File: src/rtl/uart_tx.sv
// uart_tx: asynchronous serial transmitter for the debug dump path.
// Frame = start bit, 8 data bits LSB first, optional parity, 1 or 2 stop bits.
// The byte is latched on the acceptance edge, and busy/tx are registered so
// the start bit and busy both appear on that same edge.
module uart_tx #(
  parameter int CLKDIV   = 868,  // clock cycles per bit, >= 2
  parameter int PARITY   = 0,    // 0 none, 1 odd, 2 even
  parameter int STOPBITS = 1     // 1 or 2
) (
  input  logic       clk,
  input  logic       rst,
  input  logic       txen,
  input  logic [7:0] din,
  output logic       busy,
  output logic       tx
);

  localparam int TW = $clog2(CLKDIV);
  localparam logic [TW-1:0] TLOAD = TW'(CLKDIV - 1);

  typedef enum logic [2:0] {
    S_IDLE  = 3'd0,
    S_START = 3'd1,
    S_DATA  = 3'd2,
    S_PAR   = 3'd3,
    S_STOP  = 3'd4
  } state_e;

  state_e        state_q, state_d;
  logic [TW-1:0] timer_q, timer_d;
  logic [7:0]    shift_q, shift_d;
  logic [2:0]    idx_q,   idx_d;
  logic          stop_q,  stop_d;   // stop bits already completed
  logic          par_q,   par_d;
  logic          tx_q,    tx_d;
  logic          busy_q,  busy_d;
  logic          tick;

  assign tick = (timer_q == '0);

  // State and datapath registers; reset abandons any partial frame.
  always_ff @(posedge clk) begin
    if (rst) begin
      state_q <= S_IDLE;
      timer_q <= '0;
      shift_q <= '0;
      idx_q   <= '0;
      stop_q  <= 1'b0;
      par_q   <= 1'b0;
      tx_q    <= 1'b1;
      busy_q  <= 1'b0;
    end else begin
      state_q <= state_d;
      timer_q <= timer_d;
      shift_q <= shift_d;
      idx_q   <= idx_d;
      stop_q  <= stop_d;
      par_q   <= par_d;
      tx_q    <= tx_d;
      busy_q  <= busy_d;
    end
  end

  // Next-state: bit timer counts down, state advances when it hits zero.
  always_comb begin
    state_d = state_q;
    timer_d = timer_q;
    shift_d = shift_q;
    idx_d   = idx_q;
    stop_d  = stop_q;
    par_d   = par_q;
    case (state_q)
      S_IDLE: begin
        if (txen) begin
          shift_d = din;
          idx_d   = '0;
          stop_d  = 1'b0;
          par_d   = (PARITY == 1) ? ~^din : ^din;
          timer_d = TLOAD;
          state_d = S_START;
        end
      end
      S_START: begin
        if (tick) begin
          timer_d = TLOAD;
          state_d = S_DATA;
        end else begin
          timer_d = timer_q - 1'b1;
        end
      end
      S_DATA: begin
        if (tick) begin
          timer_d = TLOAD;
          shift_d = shift_q >> 1;
          idx_d   = idx_q + 3'd1;
          if (idx_q == 3'd7) state_d = (PARITY != 0) ? S_PAR : S_STOP;
        end else begin
          timer_d = timer_q - 1'b1;
        end
      end
      S_PAR: begin
        if (tick) begin
          timer_d = TLOAD;
          state_d = S_STOP;
        end else begin
          timer_d = timer_q - 1'b1;
        end
      end
      S_STOP: begin
        if (tick) begin
          if (STOPBITS == 2 && !stop_q) begin
            stop_d  = 1'b1;
            timer_d = TLOAD;
          end else begin
            state_d = S_IDLE;
          end
        end else begin
          timer_d = timer_q - 1'b1;
        end
      end
      default: state_d = S_IDLE;
    endcase
  end

  // Outputs are decoded from the next state so they register on the same edge.
  always_comb begin
    tx_d   = 1'b1;
    busy_d = 1'b0;
    case (state_d)
      S_IDLE:  begin tx_d = 1'b1;       busy_d = 1'b0; end
      S_START: begin tx_d = 1'b0;       busy_d = 1'b1; end
      S_DATA:  begin tx_d = shift_d[0]; busy_d = 1'b1; end
      S_PAR:   begin tx_d = par_d;      busy_d = 1'b1; end
      S_STOP:  begin tx_d = 1'b1;       busy_d = 1'b1; end
      default: begin tx_d = 1'b1;       busy_d = 1'b0; end
    endcase
  end

  assign tx   = tx_q;
  assign busy = busy_q;

endmodule

File: config.mk
export PLATFORM = ihp-sg13g2
export DESIGN_NAME = uart_tx
export DESIGN_NICKNAME = d
export VERILOG_FILES = /design/src/rtl/uart_tx.sv
export SDC_FILE = /design/constraint.sdc
export NUM_CORES = 1
export LEC_CHECK = 0
export BUFFER_PORTS_ARGS = -buffer_cell sg13g2_buf_4
export CORE_UTILIZATION = 30
export CTS_CLUSTER_SIZE = 5
export DETAILED_ROUTE_END_ITERATION = 10
export PLACE_DENSITY = 0.49
export SLEW_MARGIN = 25
export SYNTH_ARGS = -nofsm -noshare
export SYNTH_HDL_FRONTEND = slang
export SYNTH_SLANG_ARGS = --single-unit
File: constraint.sdc
create_clock -name clk -period 1.09 [get_ports clk]
set_input_delay 0.0545 -clock clk [delete_from_list [all_inputs] [get_ports clk]]
set_output_delay 0.0545 -clock clk [all_outputs]
set_load 0.05 [all_outputs]
==> key figures, run 1 <==
STA
  – Post-layout worst setup margin: -67.1 ps
  – Final Slew Violations: 0
  – Max Freq: 0.864 GHz
  – Final Cycle Share: 106%
  – Layout Skew: 6.07 ps
  – Final hold viol count: 0
  – Final Setup Violations: 17
  – Worst slew pin tran: 239 ps
  – Minimum clock period: 1160 ps
  – Max-slew headroom: 90.5%
  – Setup TNS: -518 ps
  – Max-fanout violation count: 0
  – RSZ-0062 raised after global routing: yes

CTS
  – CTS tree: done
  – Cts bufs inserted: 5
  – Clock tree buffer depth: 2
  – Sink Count: 27
  – Clock Pin Slew Worst Setup and Hold Paths: 50 ps
  – Root Driver: buf_4
  – Clock Latency Late Sink: 200 ps
  – H-tree Lvls: 2

Synthesis
  – Yosys reg bits: 27
  – Average cell area after synthesis: 15.9 um^2
  – Yosys cell types: 35
  – Synth Instances: 178
  – Cell area after synthesis: 2830 um^2
  – Post-synth top area share: 46.8%
  – Synth top area cells: dfrbpq_1 (47%), a21oi_1 (6.4%), nand2_1 (4.4%)
  – Seq/Total Area, Yosys: 46.8%
  – Cell taking the most area after synthesis: dfrbpq_1
  – YS warnings: 1

Floorplan
  – TAP cells: 0
  – Core Area: 9120 um^2
  – Starting Density: 31.0%
  – Die Width: 132 um
  – Row cnt: 25
  – I/O pins: 13
  – Die Area: 17,400 um^2
  – Die height: 132 um

Setup path
  – Setup CP Type: reg -> reg
  – CP required: 1170 ps
  – CP endpoint kind: flip-flop
  – WP data arrival: 1230 ps
  – CP Launch Type: flip-flop
  – Crit Path Max Fanout: 4
  – Worst R2R Setup Slack: -70 ps

Placed design
  – I/O Buffers: 12
  – Post-DP HPWL: 3.94 mm
  – DP Worst Slack: -40.6 ps
  – Instance area at placement: 3480 um^2
  – Routability cong.: 0.486

Cells and area
  – Fin nets: 279
  – Fin area: 3720 um^2
  – Commonest non-fill, non-tap cell in the layout: buf_1
  – Multi-input gate area: 1430 um^2
  – Share of layout cells above drive strength 1: 19.3%
  – P&R area growth vs syn: 31.5%
  – Antenna Cells: 0
  – Final core utilization: 40.8%
  – Filler cells: 591
  – Commonest cells after routing, fill and taps aside: buf_1 (43), tiehi (27), dfrbpq_1 (24), nand2_1 (17), buf_4 (17)
  – Register area: 1330 um^2

Global routing
  – Largest net degree at the start of global routing: 9
  – Vias in the first global route: 1,476
  – GRT overflow: 0
  – First-pass GRT wire length: 8.34 mm
  – GRT Resource Usage Total: 4.25%
  – Initial antenna violation count: 0

Route
  – Avg WL per Cell: 18.7 um
  – DRC viols: 0
  – Vias per Instance: 5.27
  – Final WL: 5.04 mm
  – DR pass1 iterations: 4
  – Starting DRT DRC Count: 43
  – Final ANT Viol Nets: 0
  – Detailed-route via count: 1,418

Power and ir drop
  – Leakage: 351 nW
  – Max VDD drop: 4.08 mV
  – PwrDens: 637 nW/um^2

Min path
  – Worst hold path type: in -> reg

Job
  – Max-Cap Viols: 0

Outcome
  – Status: finished with violations
  – Violated checks: negative setup slack
metrics by stage:
stage	hold slack, ps	total power, mW	instances
3_5_place_dp	208	1.92	257
2_1_floorplan	183	1.76	204
4_1_cts	39.8	2.36	268
6_report	49.2	2.37	269
3_3_place_gp	204	1.93	257
5_1_grt	34.0	2.49	269
worst max-delay path, stage by stage (launching register included):
cell and delay [ps]:
dfrbpq_2 200, nor4_2 180, buf_2 130, nand3_1 120, buf_2 120, a21o_1 160
o21ai_1 60, a221oi_1 70
state kept, by name (all words and copies together) (netlist names):
signal   cells
tx           1
busy         1
shift_q      8
par_q        1
timer_q     10
idx_q        3
state_q      3
layer usage:
layer	vias up	GRT usage (%)	wire length, um
Metal5	-	0	0
Metal4	0	0	28
Metal3	5	6.40	2110
Metal2	611	11.2	2900
Metal1	802	-	-
final cells by class:
cell class | count | share of cell area [%]
Tie cell | 27 | 5.27
Multi-Input combinational cell | 134 | 38.4
Sequential cell | 27 | 35.7
Clock buffer | 7 | 2.34
Inverter | 9 | 1.32
Timing Repair Buffer | 64 | 16.7
Clock inverter | 1 | 0.146
logic make-up (layout without fill, tap and decap cells):
logic type / after synthesis / in the layout / synth area share [%]
other: 1 / 27 / 0.257
xor gates and xnor gates: 7 / 7 / 3.60
and+or+nand+nor: 76 / 76 / 25.4
DFF: 27 / 27 / 46.8
AOI/OAI and AO/OA: 48 / 48 / 17.3
buffers and inverters: 16 / 81 / 4.62
muxes: 3 / 3 / 1.93
power by group:
part / switching (mW) / total (mW) / internal [mW]
registers: 0.0307 / 1.47 / 1.44
logic: 0.249 / 0.474 / 0.225
clock network: 0.233 / 0.426 / 0.194
cells in the mapped netlist (all sizes together):
master,n
dfrbpq,27
nand2,17
nand4,2
nor2b,8
nor2,17
and3,4
a21o,2
nand2b,1
a21oi,22
a221oi,3
a22oi,10
nand3b,2
buf,7
or2,2
inv,9
or3,3
nor3,6
nor4,5
xnor2,6
mux2,3
xor2,1
or4,1
o21ai,11
and2,5
nand3,2
and4,1
tiehi,1
worst paths after layout:
kind / from / to / depth (start not counted)
setup / recovery: timer_q[3] / timer_q[5] / 7
hold / removal: din[7] / shift_q[7] / 3
setup reg to reg: timer_q[3] / timer_q[5] / 7
hold reg to reg: shift_q[1] / shift_q[1] / 2
timing repair:
| action | CTS | global route |
|---|---|---|
| setup buffers | 2 | 1 |
| gates cloned | 0 | 0 |
| hold buffers | 1 | 0 |
| endpoints found under the setup margin | 22 | 26 |
| endpoints found under the hold margin | 3 | 0 |
| gates resized for setup | 5 | 16 |
| pin swaps | 11 | 6 |
Note: power is estimated with default switching activity, not from simulation.
==> inputs of run 2 (changes only) <==
==> constraint.sdc (replaced) <==
create_clock -name clk -period 1.09 [get_ports clk]
set_input_delay 0.109 -clock clk [delete_from_list [all_inputs] [get_ports clk]]
set_output_delay 0.109 -clock clk [all_outputs]
set_load 0.05 [all_outputs]
==> run 2 against run 1 <==
  * The flow still finishes with violations (negative setup slack)
  * Global-route usage about the same
  * Critical path depth unchanged
  * Register-to-register slack about the same
  * Combinational power about the same
  * Sequential cell count unchanged
  * Non-clock buffer count down 1
  * Clock-buffer cell count unchanged
  * Power about the same
  * Sequential power about the same
  * Clock power about the same
  * Hold slack worse by 7.8 ps
  * Critical path type unchanged
==> key figures, run 2 (synthesis gave the netlist of run 1 again) <==
CTS
  – CTS tree: done
  – Clock Pin Slew Worst Setup and Hold Paths: 60 ps
  – Cts bufs inserted: 5
  – Hold buffers post-CTS: 0
  – Clock tree buffer depth: 2
  – Sink Count: 27
  – Clock Latency Late Sink: 200 ps
  – Root Driver: buf_4
  – H-tree Lvls: 2

Setup path
  – Crit path largest cell delay: 200 ps
  – CP Launch Type: flip-flop
  – Slowest CP cell: dfrbpq_2
  – CP required: 1170 ps
  – WP data arrival: 1230 ps
  – Crit Path Max Fanout: 4
  – Crit path cell chain: nor4_2, buf_2, nand3_1, buf_2, a21o_1, o21ai_1, a221oi_1
  – CP endpoint kind: flip-flop
  – Cell repeated most along the worst path: buf_2
  – Setup CP Type: reg -> reg
  – Worst R2R Setup Slack: -70 ps
  – Worst path top cell family by delay: simple AND/OR/NAND/NOR gates
  – Bufs and invs on worst path: 2

Job
  – Max-Cap Viols: 0

Placed design
  – Instance area at placement: 3480 um^2
  – Routability cong.: 0.486
  – DP Worst Slack: -40.6 ps
  – Post-DP HPWL: 3.94 mm
  – I/O Buffers: 12

Floorplan
  – Starting Density: 31.0%
  – Die height: 132 um
  – Core Area: 9120 um^2
  – TAP cells: 0
  – Die Area: 17,400 um^2
  – Row cnt: 25
  – Die Width: 132 um
  – I/O pins: 13

Power and ir drop
  – Max VDD drop: 3.60 mV
  – Leakage: 352 nW
  – PwrDens: 639 nW/um^2

STA
  – Max-fanout violation count: 0
  – Final Setup Violations: 17
  – Worst slew pin tran: 239 ps
  – Final Cycle Share: 106%
  – Post-layout worst setup margin: -67.1 ps
  – Setup TNS: -514 ps
  – Final hold viol count: 0
  – Minimum clock period: 1160 ps
  – RSZ-0062 raised after global routing: yes
  – Layout Skew: 6.07 ps
  – Final Slew Violations: 0
  – Max Freq: 0.864 GHz
  – Max-slew headroom: 90.5%

Route
  – Avg WL per Cell: 18.7 um
  – DRC viols: 0
  – Detailed-route via count: 1,413
  – Final ANT Viol Nets: 0
  – DR pass1 iterations: 4
  – Vias per Instance: 5.27
  – Final WL: 5.02 mm
  – Starting DRT DRC Count: 40

Cells and area
  – Commonest cells after routing, fill and taps aside: buf_1 (43), tiehi (27), dfrbpq_1 (24), nand2_1 (17), buf_4 (17)
  – P&R area growth vs syn: 31.0%
  – Max reg flops: 10
  – Largest registers: timer_q: 10 flops, shift_q: 8 flops
  – Top reg by flops: timer_q
  – Fin nets: 278
  – Final core utilization: 40.6%
  – Share of layout cells above drive strength 1: 19.4%
  – Antenna Cells: 0
  – Fin area: 3700 um^2
  – Commonest non-fill, non-tap cell in the layout: buf_1

Outcome
  – Status: finished with violations
  – Violated checks: negative setup slack

Global routing
  – GRT overflow: 0
  – Largest net degree at the start of global routing: 9
  – Initial antenna violation count: 0
  – Vias in the first global route: 1,472
  – First-pass GRT wire length: 8.29 mm
  – GRT Resource Usage Total: 4.23%

Min path
  – Worst hold path type: in -> reg
==> run 2: changes by cell type in the layout (fill, tap and decap cells not counted), sizes merged <==
| cell | delta |
|---|---|
| dlygate4sd3 | -1 |
==> run 2: final timing paths <==
check                   from    endpoint  cells after the start
setup reg to reg  timer_q[3]  timer_q[5]                      7
setup / recovery  timer_q[3]  timer_q[5]                      7
hold / removal           rst    idx_q[2]                      2
hold reg to reg   shift_q[1]  shift_q[1]                      2
==> run 2: power by group <==
| group | switching (mW) | total, mW | internal (mW) |
|---|---|---|---|
| logic | 0.249 | 0.472 | 0.223 |
| registers | 0.0307 | 1.47 | 1.44 |
| clock network | 0.233 | 0.426 | 0.194 |
==> run 2: what timing repair did <==
item | in CTS | in global routing
setup endpoints to repair | 22 | 26
setup buffers | 2 | 1
gates resized for setup | 5 | 16
pin swaps | 11 | 6
==> run 2: per-stage QoR <==
stage	hold slack, ps	std cells	power, mW
finish	41.4	268	2.36
global route	27.3	268	2.48
CTS	37.8	267	2.36
detailed placement	262	257	1.92
global placement	258	257	1.93
floorplan	237	204	1.76
==> run 2: cell type report <==
cell class | count | area (um^2)
repair buffers | 63 | 606
tie cells | 27 | 196
fillers | 592 | 5420
inverters | 9 | 49.0
flip-flops and latches | 27 | 1330
clock buffers | 7 | 87.1
clock inverters | 1 | 5.44
multi-input cells | 134 | 1430
==> run 2: layer usage <==
layer	vias up	GRT usage (%)	part of all wire [%]	wire, um
Metal1	799	-	-	-
Metal2	609	11.1	57	2890
Metal3	5	6.40	42	2110
Metal4	0	0	0.56	28
Metal5	-	0	0	0
==> inputs of run 3 (changes only) <==
Settings changed: ABC_AREA from default to 1, SETUP_SLACK_MARGIN from default to 0.3.
Clock period 1.09 ns to 0.96 ns, I/O delays scaled along.
==> run 3 against run 2 <==
  * The flow still finishes with violations (negative setup slack)
  * Synthesized area is 3.6% lower
  * Clock power up 5.9%
  * Combinational power is 8.1% higher
  * Final area fell by 0.15%
  * Sequential share of layout area up 0.15 points
  * Worst setup slack worse by 230 ps
  * Sequential cell count did not move
  * First-iteration DRC count rose by 15%
  * Synthesized cell count grew 5.1%
  * Routed wire length down 4.0%
  * Clock-buffer cell count down 1
  * Register-to-register slack got worse by 230 ps
  * Largest cell class is now registers
==> key figures, run 3 <==
Cells and area
  – Top reg by flops: timer_q
  – Largest registers: timer_q: 10 flops, shift_q: 8 flops
  – Commonest cells after routing, fill and taps aside: buf_1 (53), nand2_1 (28), tiehi (27), a21oi_1 (23), dfrbpq_1 (22)
  – Max reg flops: 10
  – Share of layout cells above drive strength 1: 18.6%
  – Commonest non-fill, non-tap cell in the layout: buf_1
  – Fin area: 3690 um^2
  – Fin nets: 301
  – Antenna Cells: 0
  – P&R area growth vs syn: 35.6%

Floorplan
  – Die Width: 130 um
  – Die Area: 17,000 um^2
  – TAP cells: 0
  – I/O pins: 13
  – Starting Density: 31.7%
  – Die height: 130 um
  – Core Area: 8580 um^2
  – Row cnt: 24

STA
  – Layout Skew: 4.31 ps
  – Final Slew Violations: 0
  – Max-slew headroom: 92.4%
  – Final Setup Violations: 26
  – Worst slew pin tran: 191 ps
  – Max Freq: 0.792 GHz
  – Max-fanout violation count: 0
  – Post-layout worst setup margin: -302 ps
  – Minimum clock period: 1260 ps
  – RSZ-0062 raised after global routing: yes
  – Final hold viol count: 0
  – Final Cycle Share: 131%
  – Setup TNS: -6500 ps

Power and ir drop
  – Net switching power: 0.554 mW
  – Max VDD drop: 5.08 mV
  – Total power: 2.64 mW
  – Combinational power share: 19.4%
  – Clock power share: 17.1%
  – PwrDens: 714 nW/um^2
  – Internal power: 2.08 mW
  – Share of power burned in registers: 63.5%
  – Sw Ratio: 21.0%
  – Leakage: 313 nW

Global routing
  – Vias in the first global route: 1,519
  – GRT Resource Usage Total: 4.14%
  – Largest net degree at the start of global routing: 9
  – First-pass GRT wire length: 8.13 mm
  – Initial antenna violation count: 0
  – GRT overflow: 0

Route
  – DRC viols: 0
  – Starting DRT DRC Count: 46
  – Detailed-route via count: 1,438
  – Avg WL per Cell: 16.6 um
  – Final WL: 4.82 mm
  – Vias per Instance: 4.96
  – DR pass1 iterations: 4
  – Final ANT Viol Nets: 0

Setup path
  – Crit path launch: timer_q[1]
  – Crit Path Max Fanout: 3
  – CP Launch Type: flip-flop
  – WP data arrival: 1350 ps
  – Critical R2R Launch: timer_q[1]
  – Depth of the most critical reg-to-reg path: 12
  – CP endpoint kind: flip-flop
  – Worst R2R Setup Slack: -300 ps
  – R2r endpoint: tx
  – Setup CP Type: reg -> reg
  – CP required: 1050 ps

Synthesis
  – Yosys reg bits: 27
  – Synth Flop Type: dfrbpq_1
  – YS warnings: 1
  – Cell area after synthesis: 2720 um^2
  – Seq/Total Area, Yosys: 48.6%
  – Post-synth top area share: 48.6%
  – Yosys cell types: 24
  – Synth top area cells: dfrbpq_1 (49%), nand2_1 (8.5%), a21oi_1 (8.0%)
  – Synth top cells by count: nand2_1 (32), dfrbpq_1 (27), a21oi_1 (24), inv_1 (19), nor2_1 (16)
  – Most frequent cell after synthesis: nand2_1
  – Average cell area after synthesis: 14.6 um^2
  – Cell taking the most area after synthesis: dfrbpq_1
  – Synth Instances: 187

CTS
  – Cts bufs inserted: 5
  – H-tree Lvls: 2
  – Clock Latency Late Sink: 200 ps
  – Clock tree buffer depth: 2
  – Clock Pin Slew Worst Setup and Hold Paths: 50 ps
  – CTS tree: done
  – Hold buffers post-CTS: 0
  – Sink Count: 27
  – Root Driver: buf_4

Min path
  – WHS Endpoint: shift_q[0]
  – Worst hold start: rst
  – Worst hold path type: in -> reg
  – Worst Hold Path Cells: 2

Outcome
  – Violated checks: negative setup slack
  – Status: finished with violations

Job
  – Max-Cap Viols: 0

Placed design
  – Instance area at placement: 3440 um^2
  – Post-DP HPWL: 3.71 mm
  – I/O Buffers: 12
  – DP Worst Slack: -349 ps
  – Routability cong.: 0.464
[run 3: cell types whose count changed in the layout (fill, tap and decap cells not counted), moves of 4 or more]
cell | before | now
nand3_1 | 2 | 8
a21oi_2 | 8 | 1
nor2_2 | 3 | 7
buf_1 | 43 | 53
nand2_2 | 0 | 6
inv_1 | 10 | 19
nand2_1 | 17 | 28
nor2b_1 | 6 | 1
a21oi_1 | 14 | 23
[run 3: how the worst max path moves through the flow]
stage / slack (ps) / cells past startpoint / endpoint
after detailed placement: -350 / 12 / tx
after CTS: -300 / 11 / timer_q[7]
final: -300 / 12 / tx
after global routing: -400 / 11 / tx
after floorplan: -400 / 10 / timer_q[6]
after global placement: -350 / 12 / tx
[run 3: final cells by class]
cell class,count,area (um^2)
Multi-Input combinational cell,135,1300
Clock inverter,1,5.44
Fill cell,580,4880
Inverter,20,116
Timing Repair Buffer,74,668
Tie cell,27,196
Sequential cell,27,1330
Clock buffer,6,79.8
[run 3: worst max-delay path: stages, from the launching register on]
cell      delay (ps)
dfrbpq_2         200
nor2_2            70
nand3_1          120
nor3_2           130
nand3_1          130
buf_2            110
nor2_2            70
nand3_1           80
nand2_1           50
nand2_2           60
nor2_1            60
nor2_1            40
nand2_1           30
[run 3: logic make-up (layout without fill, tap and decap cells)]
kind of cell	Yosys count	count (layout)	share of synthesized area, %
flops	27	27	48.6
xor+xnor	10	10	5.33
buf+inv	24	101	5.86
compound gates	47	47	16.3
other cells	1	27	0.267
simple gates	78	78	23.7
[run 3: metrics by stage]
stage / std cells / utilization (%) / hold slack (ps)
finish: 290 / 43.1 / 54.8
global route: 290 / 43.1 / 48.6
CTS: 283 / 42.2 / 49.6
detailed placement: 268 / 40.1 / 267
global placement: 268 / 40.1 / 264
floorplan: 213 / - / 224
[run 3: what timing repair did]
action,4_1_cts,5_1_grt
setup buffers,8,7
gates resized for setup,10,5
cloned,0,0
endpoints found under the setup margin,27,27
pin swaps,3,5
[run 3: routing by layer]
layer,up-vias,track usage [%],wire length [um]
Metal5,-,0,0
Metal4,0,0,33
Metal3,12,6.59,2070
Metal2,603,10.4,2720
Metal1,823,-,-
[run 3: power groups by stage]
stage | sequential (mW) | combinational (mW) | clock [mW]
3_3_place_gp | 1.69 | 0.467 | 0
2_1_floorplan | 1.70 | 0.279 | 0
6_report | 1.68 | 0.510 | 0.451
3_5_place_dp | 1.69 | 0.464 | 0
5_1_grt | 1.68 | 0.577 | 0.520
4_1_cts | 1.68 | 0.491 | 0.479
